[config.mk]
export PLATFORM = ihp-sg13g2
export DESIGN_NAME = ps2_host_tx
export DESIGN_NICKNAME = d
export VERILOG_FILES = /design/src/rtl/ps2_host_tx.sv
export SDC_FILE = /design/constraint.sdc
export NUM_CORES = 1
export LEC_CHECK = 0
export ABC_AREA = 1
export BUFFER_PORTS_ARGS = -buffer_cell sg13g2_buf_2
export CAP_MARGIN = 30
export CORE_ASPECT_RATIO = 1.75
export CORE_MARGIN = 20
export CORE_UTILIZATION = 25
export DETAILED_ROUTE_END_ITERATION = 8
export GPL_TIMING_DRIVEN = 0
export HOLD_SLACK_MARGIN = 0.1
export REMOVE_ABC_BUFFERS = 1
export SYNTH_ARGS = -nofsm -noshare
export SYNTH_HDL_FRONTEND = slang
export SYNTH_SLANG_ARGS = --single-unit
[constraint.sdc]
create_clock -name clk -period 2 [get_ports clk]
set_input_delay 0.3 -clock clk [delete_from_list [all_inputs] [get_ports clk]]
set_output_delay 0.3 -clock clk [all_outputs]
set_load 0.02 [all_outputs]
[src/rtl/ps2_host_tx.sv]
// Host-to-device PS/2 transmitter: request-to-send, then shifts a start/data/parity/stop
// frame out on device clock falls and checks the device acknowledge.
module ps2_host_tx #(
  parameter int unsigned INHIBIT_CYCLES = 5000,
  parameter int unsigned FILTER_LEN     = 8,
  parameter int unsigned TIMEOUT_CYCLES = 100000
) (
  input  logic       clk,
  input  logic       reset,
  input  logic       wr,
  input  logic [7:0] din,
  input  logic       ps2c_in,
  input  logic       ps2d_in,
  output logic       ps2c_oe,
  output logic       ps2d_oe,
  output logic       tx_idle,
  output logic       tx_done_tick,
  output logic       tx_err_tick
);

  localparam int unsigned CntMax = (INHIBIT_CYCLES > TIMEOUT_CYCLES) ? INHIBIT_CYCLES
                                                                      : TIMEOUT_CYCLES;
  localparam int unsigned CntW   = $clog2(CntMax + 1);
  localparam logic [CntW-1:0] InhLast = CntW'(INHIBIT_CYCLES - 1);
  localparam logic [CntW-1:0] TmoLast = CntW'(TIMEOUT_CYCLES - 1);

  typedef enum logic [2:0] {StIdle, StRts, StReq, StSend, StWaitIdle} state_e;

  state_e                state_q, state_d;
  logic [CntW-1:0]       cnt_q, cnt_d;
  logic [3:0]            bit_q, bit_d;
  logic [9:0]            frame_q, frame_d;
  logic                  dbit_q, dbit_d;
  logic                  done_q, done_d;
  logic                  err_q, err_d;

  logic [1:0]            c_sync_q, d_sync_q;
  logic [FILTER_LEN-1:0] c_filt_q, d_filt_q;
  logic                  c_lvl_q, c_lvl_d, d_lvl_q, d_lvl_d;
  logic                  fall;

  // Idle bus is high, so the conditioning chain resets to all ones.
  always_ff @(posedge clk or posedge reset) begin
    if (reset) begin
      c_sync_q <= '1;
      d_sync_q <= '1;
      c_filt_q <= '1;
      d_filt_q <= '1;
      c_lvl_q  <= 1'b1;
      d_lvl_q  <= 1'b1;
    end else begin
      c_sync_q <= {c_sync_q[0], ps2c_in};
      d_sync_q <= {d_sync_q[0], ps2d_in};
      c_filt_q <= {c_filt_q[FILTER_LEN-2:0], c_sync_q[1]};
      d_filt_q <= {d_filt_q[FILTER_LEN-2:0], d_sync_q[1]};
      c_lvl_q  <= c_lvl_d;
      d_lvl_q  <= d_lvl_d;
    end
  end

  always_comb begin
    c_lvl_d = c_lvl_q;
    d_lvl_d = d_lvl_q;
    if (&c_filt_q)       c_lvl_d = 1'b1;
    else if (~|c_filt_q) c_lvl_d = 1'b0;
    if (&d_filt_q)       d_lvl_d = 1'b1;
    else if (~|d_filt_q) d_lvl_d = 1'b0;
  end

  assign fall = c_lvl_q & ~c_lvl_d;

  always_ff @(posedge clk or posedge reset) begin
    if (reset) begin
      state_q <= StIdle;
      cnt_q   <= '0;
      bit_q   <= '0;
      frame_q <= '0;
      dbit_q  <= 1'b0;
      done_q  <= 1'b0;
      err_q   <= 1'b0;
    end else begin
      state_q <= state_d;
      cnt_q   <= cnt_d;
      bit_q   <= bit_d;
      frame_q <= frame_d;
      dbit_q  <= dbit_d;
      done_q  <= done_d;
      err_q   <= err_d;
    end
  end

  always_comb begin
    state_d = state_q;
    cnt_d   = cnt_q;
    bit_d   = bit_q;
    frame_d = frame_q;
    dbit_d  = dbit_q;
    done_d  = 1'b0;
    err_d   = 1'b0;
    unique case (state_q)
      StIdle: begin
        // A wr coinciding with the terminating tick belongs to the finished transfer.
        if (wr && !done_q && !err_q) begin
          frame_d = {1'b1, ~^din, din};
          bit_d   = '0;
          cnt_d   = '0;
          state_d = StRts;
        end
      end
      StRts: begin
        if (cnt_q == InhLast) begin
          cnt_d   = '0;
          state_d = StReq;
        end else begin
          cnt_d = cnt_q + CntW'(1);
        end
      end
      StReq: begin
        dbit_d  = 1'b1;
        cnt_d   = '0;
        state_d = StSend;
      end
      StSend: begin
        if (fall) begin
          cnt_d = '0;
          if (bit_q == 4'd10) begin
            if (!d_lvl_q) begin
              state_d = StWaitIdle;
            end else begin
              err_d   = 1'b1;
              state_d = StIdle;
            end
          end else begin
            dbit_d = ~frame_q[bit_q];
            bit_d  = bit_q + 4'd1;
          end
        end else if (cnt_q == TmoLast) begin
          err_d   = 1'b1;
          cnt_d   = '0;
          state_d = StIdle;
        end else begin
          cnt_d = cnt_q + CntW'(1);
        end
      end
      StWaitIdle: begin
        if (c_lvl_q && d_lvl_q) begin
          done_d  = 1'b1;
          cnt_d   = '0;
          state_d = StIdle;
        end else if (fall) begin
          cnt_d = '0;
        end else if (cnt_q == TmoLast) begin
          err_d   = 1'b1;
          cnt_d   = '0;
          state_d = StIdle;
        end else begin
          cnt_d = cnt_q + CntW'(1);
        end
      end
      default: state_d = StIdle;
    endcase
  end

  assign ps2c_oe      = (state_q == StRts) || (state_q == StReq);
  assign ps2d_oe      = (state_q == StReq) || ((state_q == StSend) && dbit_q);
  assign tx_idle      = (state_q == StIdle);
  assign tx_done_tick = done_q;
  assign tx_err_tick  = err_q;

endmodule

==> summary.md, run 1 <==
| Metric | Value |
|---|---|
| Well Taps | 0 |
| Wirelength, routed | 8260 µm |
| Top-area cell type share of the netlist area | 56.4% |
| Dpl cells | 339 |
| Hold path startpoint | ps2d_in |
| Die Span Y | 229 µm |
| RR Endpoint | cnt_q[4] |
| Flop2flop setup slack | 0.63 ns |
| First-pass GRT wire length | 13,500 µm |
| Pre-CTS WS | 0.503 ns |
| Reg2Reg Launch Point | state_q[0] |
| Mapped Area | 5120 µm² |
| Seq pwr share | 46.4% |
| Ranking of synthesized cells by area | dfrbpq_1 (56%), nand2_1 (5.8%), nor2_1 (4.8%) |
| DRC violations left | 0 |
| Required time of the critical path | 1.70 ns |
| Synth unique cells | 30 |
| Most frequent cell after synthesis | dfrbpq_1 |
| First-pass DRT Iterations | 4 |
| Port Buffers | 17 |
| Final setup viols | 0 |
| Critical path's slowest cell | dfrbpq_1 |
| Largest net degree at the start of global routing | 17 |
| Total I/O pin count | 18 |
| Worst Hold Depth | 2 |
| Setup TNS | 0 ns |
| Leak | 899 nW |
| Max Root-Sink Buffers | 2 |
| Psw | 0.810 mW |
| Util after Layout | 30.7% |
| Unrepaired setup endpoints after global routing | no |
| Synth Instances | 310 |
| Worst path cell trace | inv_1 -> nor3_1 -> inv_1 -> o21ai_1 -> buf_2 |
| Nets@finish | 372 |
| Arr. time, crit path | 1.19 ns |
| Diodes inserted | 0 |
| Clock Skews | 0.00419 ns |
| End point of the worst hold path | d_sync_q[0] |
| Internal | 3.17 mW |
| Final Max Tran Viols | 0 |
| Crit path capture type | primary output |
| Initial antenna violation count | 0 |
| Critical Path Source Type | flop |
| Synth area leader | dfrbpq_1 |
| CP peak stage delay | 0.27 ns |
| Minimum clock period | 1.49 ns |
| Yosys reg bits | 59 |
| Outcome | complete, but fails checks |
| Row cnt | 49 |
| Ys Warns | 1 |
| Root buffer cell | buf_8 |
| Initial core utilization | 25.6% |
| Fraction of layout cells with a size suffix above 1 | 17.1% |
| Synth cell count leaders | dfrbpq_1 (59), nand2_1 (41), inv_1 (39) |
| CTS clk-pin slew, worst paths | 0.03 ns |
| Fmax | 673 MHz |
| Clk sink count | 59 |
| Final std cells w/o fill | 362 |
| Critical path fanouts, max | 8 |
| Failing checks | fanout limit |
| Logic pwr share | 12.7% |
| Most used cell, CP | inv_1 |
| Synth Area per Inst | 16.5 µm² |
| Post-DRT Antenna Nets | 0 |
| Top_reg_cell synth | dfrbpq_1 |
| Reg2Reg Depth | 8 |
| Die W | 148 µm |
| Sequential-to-total area share from yosys stat | 56.4% |
| Period Utilization, post-route | 74.3% |
| TritonCTS buffer count | 17 |
| Routability cong. | 0.495 |
| Syn-to-layout area delta | 20.1% |
| Vias/cell | 6.03 |
| Slew HR | 88.7% |
| Die ar. | 34,000 µm² |
| GRT Util Overall | 3.71% |
| Setup WS post-layout | 0.515 ns |
| 1st-iter DRT viols | 89 |
| Clk pwr share | 40.8% |
| Routed wire per std cell | 22.8 µm |
| Grt total ovfl | 0 |
| Peak VDD IR | 9.33 mV |
| Worst-margin pin slew | 0.282 ns |
| Final Hold Fails | 0 |
| Vias | 2,182 |
| Vias in the first global route | 2,159 |
| H-Tree Depth | 4 |
| TritonCTS clock tree | built |
| Max-cap viol count | 0 |
| Switch share | 20.4% |
| CP Class | flop to primary output |
| Hpwl dp | 6480 µm |
| Worst Hold Class | input pin to flop |
| Core area | 20,000 µm² |
| Max-fanout violation count | 1 |
| Worst-skew pair later-pin latency | 0.29 ns |
| Pwr Density | 647 nW/µm² |
[layer usage]
metal / vias to the layer above / GRT usage, % / wire (µm)
Metal1: 1164 / - / -
Metal2: 981 / 10.1 / 4780
Metal3: 37 / 5.32 / 3250
Metal4: 0 / 0 / 225
Metal5: - / 0 / 0
[state kept, by name, indices dropped and copies added (netlist names), 2 cells and up]
signal and count:
d_filt_q 8, bit_q 4, frame_q 10, state_q 3
c_filt_q 8, d_sync_q 2, c_sync_q 2, cnt_q 17
[cell type report]
class	instances	area, µm²
multi-input cells	206	1970
clock buffers	17	749
fillers	1331	13900
flip-flops and latches	59	2890
repair buffers	32	272
inverters	43	241
clock inverters	5	27.2
[power by group through the flow]
stage,Sequential (mW),Clock (mW),Combinational [mW]
finish,1.85,1.62,0.507
global placement,1.86,0,0.491
floorplan,1.84,0,0.364
detailed placement,1.86,0,0.512
global route,1.86,1.71,0.585
CTS,1.85,1.65,0.515
[per-stage QoR]
step / hold WS, ns / power, mW / instance area (µm²)
2_1_floorplan: 0.184 / 2.20 / 5100
3_3_place_gp: 0.184 / 2.35 / 5250
3_5_place_dp: 0.184 / 2.37 / 5350
4_1_cts: 0.101 / 4.01 / 6150
5_1_grt: 0.102 / 4.15 / 6150
6_report: 0.117 / 3.98 / 6150
[cells by family after synthesis]
logic type / Yosys count / synth area share (%)
compound gates: 33 / 6.06
xor+xnor: 13 / 3.69
buf+inv: 45 / 5.14
flops: 59 / 56.4
mux: 4 / 1.42
simple gates: 156 / 27.3
[how the worst max path moves through the flow]
stage                from   endpoint  slack [ns]  depth (start not counted)
2_1_floorplan       reset   bit_q[0]        0.46                          1
5_1_grt        state_q[0]    ps2c_oe        0.38                          5
3_3_place_gp        reset  cnt_q[15]        0.04                          2
3_5_place_dp           wr  cnt_q[12]        0.50                         12
4_1_cts        state_q[0]    ps2c_oe        0.52                          5
6_report       state_q[0]    ps2c_oe        0.51                          5
[cell usage in the layout (no fill, tap or decap), drive strengths merged, types with 2 or more instances in the layout]
master / netlist / layout
nor3: 21 / 21
a21oi: 23 / 23
nand2b: 7 / 7
inv: 43 / 48
or2: 2 / 2
nand3: 21 / 21
nor2: 41 / 41
mux2: 4 / 4
xor2: 3 / 3
o21ai: 7 / 7
nor4: 3 / 3
buf: 2 / 48
dfrbpq: 59 / 59
nand4: 5 / 5
nand2: 49 / 49
xnor2: 10 / 10
and3: 4 / 4
[repair_timing]
item / in CTS / in global routing
gates resized for setup: 0 / 0
setup buffers: 0 / 0
endpoints found under the hold margin: 1 / 0
hold buffers: 1 / 0
[worst max-delay path, delay by kind of cell (launching register included)]
kind	cells	cell delay, ns
compound gates	1	0.11
buf+inv	3	0.35
flops	1	0.27
simple gates	1	0.17
(Power assumes the default switching activity.)
==> run 2: changes to the inputs <==
==> constraint.sdc (replaced) <==
create_clock -name clk -period 1.4 [get_ports clk]
set_input_delay 0.21 -clock clk [delete_from_list [all_inputs] [get_ports clk]]
set_output_delay 0.21 -clock clk [all_outputs]
set_load 0.02 [all_outputs]
==> run 2 against run 1 <==
Final cell count increased by 1.9%. Sequential share of layout area decreased by 0.74 points. Die area unchanged. Register-to-register slack got worse by 0.48 ns. Utilization increased by 0.49 points. Clock-buffer cell count unchanged. Non-clock buffer count increased by 7. Largest power group unchanged. Sequential power increased by 43%. First-iteration DRC count increased by 4.5%. The flow still finishes with violations (fanout limit). Highest routed layer unchanged. Critical path type unchanged. Routed wire length increased by 0.79%.
==> summary.md, run 2 (synthesis results as in run 1) <==
| Metric | Value |
|---|---|
| Vias/cell | 6.00 (-0.46%) |
| Initial antenna violation count | 0 (unchanged) |
| Routed wire per std cell | 22.6 µm (-1.1%) |
| Dpl cells | 339 (unchanged) |
| TritonCTS clock tree | built |
| DP Area | 5350 µm² (unchanged) |
| Multi-input gate area | 1980 µm² (+0.55%) |
| Minimum clock period | 1.27 ns |
| Critical Path Source Type | flop |
| Commonest non-fill, non-tap cell in the layout | dfrbpq_1 |
| Most frequent cells in the layout | dfrbpq_1 (59), inv_1 (43), nand2_1 (41) |
| Vias | 2,214 (+1.5%) |
| Post-DRT Antenna Nets | 0 (unchanged) |
| Grt total ovfl | 0 (unchanged) |
| Diodes inserted | 0 (unchanged) |
| Fmax | 790 MHz |
| CP Class | flop to primary output |
| Die W | 148 µm (unchanged) |
| Worst-skew pair later-pin latency | 0.29 ns (about the same) |
| Slew HR | 89.9% (+1.1 points) |
| Nets@finish | 379 (+1.9%) |
| Psw | 1.17 mW (+44%) |
| Logic pwr share | 13.1% (+0.4 points) |
| Die Span Y | 229 µm (unchanged) |
| Max Root-Sink Buffers | 2 (unchanged) |
| Smallest hold slack | 0.114 ns (-0.00308 ns) |
| Root buffer cell | buf_8 |
| Routability cong. | 0.495 (unchanged) |
| Syn-to-layout area delta | 22.0% |
| FILL cells | 1,321 (-0.75%) |
| Registers with the most flip-flops | cnt_q x17, frame_q x10 |
| Worst-margin pin slew | 0.254 ns (-0.0285 ns) |
| Largest net degree at the start of global routing | 17 (unchanged) |
| Largest Register | cnt_q |
| Switch share | 20.4% (+0.077 points) |
| Final std cells w/o fill | 369 (+1.9%) |
| Worst Hold Class | input pin to flop |
| GRT Util Overall | 3.71% (about the same) |
| Die ar. | 34,000 µm² (unchanged) |
| Arr. time, crit path | 1.06 ns (-0.13 ns) |
| Vias in the first global route | 2,161 (+0.093%) |
| Leak | 895 nW (-0.42%) |
| Final Hold Fails | 0 (unchanged) |
| Required time of the critical path | 1.19 ns (-0.51 ns) |
| Well Taps | 0 (unchanged) |
| Seq pwr share | 46.3% (about the same) |
| Clock Skews | 0.00417 ns (-0.0000188 ns) |
| Internal | 4.54 mW (+43%) |
| H-Tree Depth | 4 (unchanged) |
| TritonCTS buffer count | 17 (unchanged) |
| Period Utilization, post-route | 90.4% |
| Row cnt | 49 (unchanged) |
| Port Buffers | 17 (unchanged) |
| CTS clk-pin slew, worst paths | 0.03 ns (about the same) |
| Crit path capture type | primary output |
| First-pass DRT Iterations | 4 (unchanged) |
| Max reg flops | 17 (unchanged) |
| Seq. cell area | 2890 µm² (unchanged) |
| DRC violations left | 0 (unchanged) |
| Outcome | complete, but fails checks |
| Total I/O pin count | 18 (unchanged) |
| Hpwl dp | 6480 µm (unchanged) |
| Wirelength, routed | 8320 µm (+0.79%) |
| Fraction of layout cells with a size suffix above 1 | 18.7% (+1.6 points) |
| Max-fanout violation count | 1 (unchanged) |
| Failing checks | fanout limit |
| Pwr Density | 913 nW/µm² (+41%) |
| Util after Layout | 31.2% (+0.49 points) |
| Clk sink count | 59 (unchanged) |
| First-pass GRT wire length | 13,500 µm (+0.16%) |
| Initial core utilization | 25.6% (unchanged) |
| Clk pwr share | 40.7% (about the same) |
| Max-cap viol count | 0 (unchanged) |
| 1st-iter DRT viols | 93 (+4.5%) |
| Final setup viols | 0 (unchanged) |
| Unrepaired setup endpoints after global routing | no |
| Final Max Tran Viols | 0 (unchanged) |
| Design area | 6250 µm² (+1.6%) |
| Critical path fanouts, max | 8 (unchanged) |
| Core area | 20,000 µm² (unchanged) |
| Peak VDD IR | 6.90 mV (-26%) |
[run 2: cell types whose count changed in the layout (fill, tap and decap cells not counted), sizes merged]
cell,change
dlygate4sd3,+3
buf,+4
[run 2: timing repair]
action	CTS	global route
endpoints found under the setup margin	0	21
gates resized for setup	0	5
setup buffers	0	4
hold buffers	4	0
endpoints found under the hold margin	4	0
[run 2: critical path: stages (launching register included)]
cell and delay, ns:
dfrbpq_1 0.26, inv_1 0.08, nor3_2 0.12, inv_2 0.07, o21ai_1 0.08, buf_2 0.15
[run 2: final timing paths]
path,slack [ns],to,depth (start not counted),from
min in group asynchronous,0.30,state_q[2],3,reset
max in group asynchronous,0.56,d_filt_q[1],5,reset
setup / recovery,0.13,ps2c_oe,5,state_q[0]
setup reg to reg,0.15,cnt_q[4],8,state_q[2]
hold / removal,0.11,frame_q[0],3,din[0]
hold reg to reg,0.19,c_sync_q[1],0,c_sync_q[0]
[run 2: layout make-up]
type | count | area share (%)
Sequential cell | 59 | 46.3
Multi-Input combinational cell | 206 | 31.7
Clock buffer | 17 | 12.0
Timing Repair Buffer | 39 | 5.72
Inverter | 43 | 3.89
Clock inverter | 5 | 0.436
[run 2: power groups by stage]
stage	combinational [mW]	clock, mW	sequential, mW
after detailed placement	0.731	0	2.66
final	0.744	2.32	2.64
after floorplan	0.521	0	2.63
after global placement	0.701	0	2.66
after global routing	0.854	2.44	2.66
after CTS	0.740	2.36	2.64
[run 2: stage by stage]
| stage | worst slack (ns) | setup TNS, ns | total power [mW] |
|---|---|---|---|
| 2_1_floorplan | -0.0527 | -3.11 | 3.15 |
| 3_3_place_gp | -0.470 | -26.54 | 3.36 |
| 3_5_place_dp | -0.00680 | -0.00680 | 3.39 |
| 4_1_cts | 0.00794 | 0 | 5.74 |
| 5_1_grt | 0.0126 | 0 | 5.95 |
| 6_report | 0.134 | 0 | 5.70 |
[run 2: metal layers]
metal   global-route usage (%)  part of all wire (%)  up-vias  routed length [µm]
Metal1                       -                     -     1178                   -
Metal5                       0                     0        -                   0
Metal4                       0                   4.6        0                 382
Metal2                    10.2                    56      982                4660
Metal3                    5.29                    39       54                3280
==> run 3: changes to the inputs <==
==> constraint.sdc (replaced) <==
create_clock -name clk -period 1.2 [get_ports clk]
set_input_delay 0.18 -clock clk [delete_from_list [all_inputs] [get_ports clk]]
set_output_delay 0.18 -clock clk [all_outputs]
set_load 0.02 [all_outputs]
==> run 3 against run 2 <==
The run still ends with fanout limit unresolved. Global-route usage rose by 0.051 points. Clock skew barely moved. Via count rose by 6.5%. Worst hold slack gained 0.075 ns. Sequential share of layout area down 2.6 points. Clock-buffer cell count unchanged. Die area did not move. Combinational power rose by 47%. Sequential power up 17%. Final area grew 7.0%. Clock power grew 17%.
==> summary.md, run 3 (synthesis results as in run 1) <==
| Metric | Value |
|---|---|
| Worst-skew pair later-pin latency | 0.29 ns (about the same) |
| Well Taps | 0 (unchanged) |
| Unrepaired setup endpoints after global routing | yes |
| First-pass GRT wire length | 13,800 µm (+1.9%) |
| First-pass DRT Iterations | 4 (unchanged) |
| Total I/O pin count | 18 (unchanged) |
| Largest Register | cnt_q |
| Final setup viols | 0 (unchanged) |
| Pre-CTS WS | -0.177 ns (-0.170 ns) |
| Arr. time, crit path | 1.35 ns (+0.29 ns) |
| Clk sink count | 59 (unchanged) |
| Final Max Tran Viols | 0 (unchanged) |
| 1st-iter DRT viols | 90 (-3.2%) |
| CP peak stage delay | 0.19 ns (-0.07 ns) |
| DRC violations left | 0 (unchanged) |
| Routed wire per std cell | 22.1 µm (-2.2%) |
| Peak VDD IR | 8.91 mV (+29%) |
| Max-fanout violation count | 1 (unchanged) |
| Syn-to-layout area delta | 30.5% |
| H-Tree Depth | 4 (unchanged) |
| Critical Path Source Type | flop |
| Nets@finish | 415 (+9.5%) |
| Setup WS post-layout | 0.0215 ns (-0.112 ns) |
| Minimum clock period | 1.18 ns |
| Die Span Y | 229 µm (unchanged) |
| Outcome | complete, but fails checks |
| Commonest non-fill, non-tap cell in the layout | dfrbpq_1 |
| Largest net degree at the start of global routing | 17 (unchanged) |
| Smallest hold slack | 0.189 ns (+0.0752 ns) |
| Critical path's slowest cell | dfrbpq_2 |
| Core area | 20,000 µm² (unchanged) |
| Final Hold Fails | 0 (unchanged) |
| Crit path buf inv count | 0 (-3) |
| Row cnt | 49 (unchanged) |
| Critical path fanouts, max | 5 (-3) |
| Most frequent cells in the layout | dfrbpq_1 (44), buf_1 (42), inv_1 (39) |
| Failing checks | fanout limit |
| GRT Util Overall | 3.76% (+0.051 points) |
| Routability cong. | 0.495 (unchanged) |
| Required time of the critical path | 1.37 ns (+0.18 ns) |
| Worst Hold Class | flop to flop |
| Worst-margin pin slew | 0.229 ns (-0.0245 ns) |
| Vias in the first global route | 2,218 (+2.6%) |
| Slew HR | 90.9% (+0.98 points) |
| Die W | 148 µm (unchanged) |
| Grt total ovfl | 0 (unchanged) |
| CTS clk-pin slew, worst paths | 0.03 ns (about the same) |
| Initial core utilization | 25.6% (unchanged) |
| CP Class | flop to flop |
| Pwr Density | 1030 nW/µm² (+13%) |
| Vias | 2,359 (+6.5%) |
| Clock Skews | 0.00426 ns (+0.0000898 ns) |
| Wirelength, routed | 8940 µm (+7.4%) |
| Post-DRT Antenna Nets | 0 (unchanged) |
| CP top delay family | simple AND/OR/NAND/NOR gates |
| Period Utilization, post-route | 98.2% |
| Registers with the most flip-flops | cnt_q x17, frame_q x10 |
| Worst path cell trace | nand3_1 -> nor2_2 -> nand2_2 -> nor3_2 -> nand3_1 -> nand2b_1 -> nand2_2 -> nor2_2 |
| Diodes inserted | 0 (unchanged) |
| Root buffer cell | buf_8 |
| Max-cap viol count | 0 (unchanged) |
| TritonCTS clock tree | built |
| Port Buffers | 17 (unchanged) |
| TritonCTS buffer count | 17 (unchanged) |
| Fraction of layout cells with a size suffix above 1 | 25.2% (+6.5 points) |
| Crit path capture type | flop |
| Vias/cell | 5.82 (-2.9%) |
| Initial antenna violation count | 0 (unchanged) |
| Die ar. | 34,000 µm² (unchanged) |
| Leak | 875 nW (-2.3%) |
| Hpwl dp | 6480 µm (unchanged) |
| Fmax | 849 MHz |
| Max Root-Sink Buffers | 2 (unchanged) |
| Max reg flops | 17 (unchanged) |
run 3: changes by cell type in the layout (fill, tap and decap cells not counted), moves of 6 or more:
| cell | previous run | this run |
|---|---|---|
| dlygate4sd3_1 | 4 | 10 |
| nand2_2 | 8 | 14 |
| nand2_1 | 41 | 35 |
| dfrbpq_1 | 59 | 44 |
| dfrbpq_2 | 0 | 15 |
| buf_1 | 14 | 42 |
run 3: final timing paths:
path	start	endpoint	slack, ns	depth (start not counted)
hold / removal	c_sync_q[0]	c_sync_q[1]	0.19	0
max in group asynchronous	reset	d_filt_q[1]	0.39	5
hold reg to reg	c_sync_q[0]	c_sync_q[1]	0.19	0
setup / recovery	cnt_q[0]	cnt_q[16]	0.02	8
setup reg to reg	cnt_q[0]	cnt_q[16]	0.02	8
min in group asynchronous	reset	state_q[2]	0.27	3
run 3: per-layer routing:
layer   track usage (%)  routed length (µm)  up-vias
Metal5                0                   0        -
Metal2             10.3                5210     1047
Metal1                -                   -     1252
Metal3             5.33                3420       60
Metal4                0                 310        0
run 3: stage by stage:
stage               util [%]  cell area, µm²  setup TNS [ns]  std cells  power, mW
CTS                     31.9            6390               0        379       6.75
global route            33.4            6680          -0.509        405       7.18
floorplan                  -            5100          -13.14        308       3.67
global placement        26.3            5250          -37.10        325       3.92
finish                  33.4            6680               0        405       6.89
detailed placement      26.8            5350           -2.07        339       3.95
run 3: power by group:
group | internal, mW | switching, mW | total (mW)
registers | 2.98 | 0.109 | 3.09
clock network | 2.00 | 0.708 | 2.71
logic | 0.465 | 0.625 | 1.09
total | 5.45 | 1.44 | 6.89
run 3: what timing repair did:
item	in CTS	in global routing
hold buffers	10	0
endpoints found under the setup margin	22	26
resized for setup	9	32
setup buffers	8	27
pin swaps	4	23
hold endpoints to repair	10	0
run 3: cell type report:
cell class / instances / area [µm²]
Multi-Input combinational cell: 206 / 2030
Timing Repair Buffer: 75 / 708
Clock inverter: 5 / 27.2
Fill cell: 1301 / 13300
Inverter: 43 / 250
Clock buffer: 17 / 749
Sequential cell: 59 / 2920
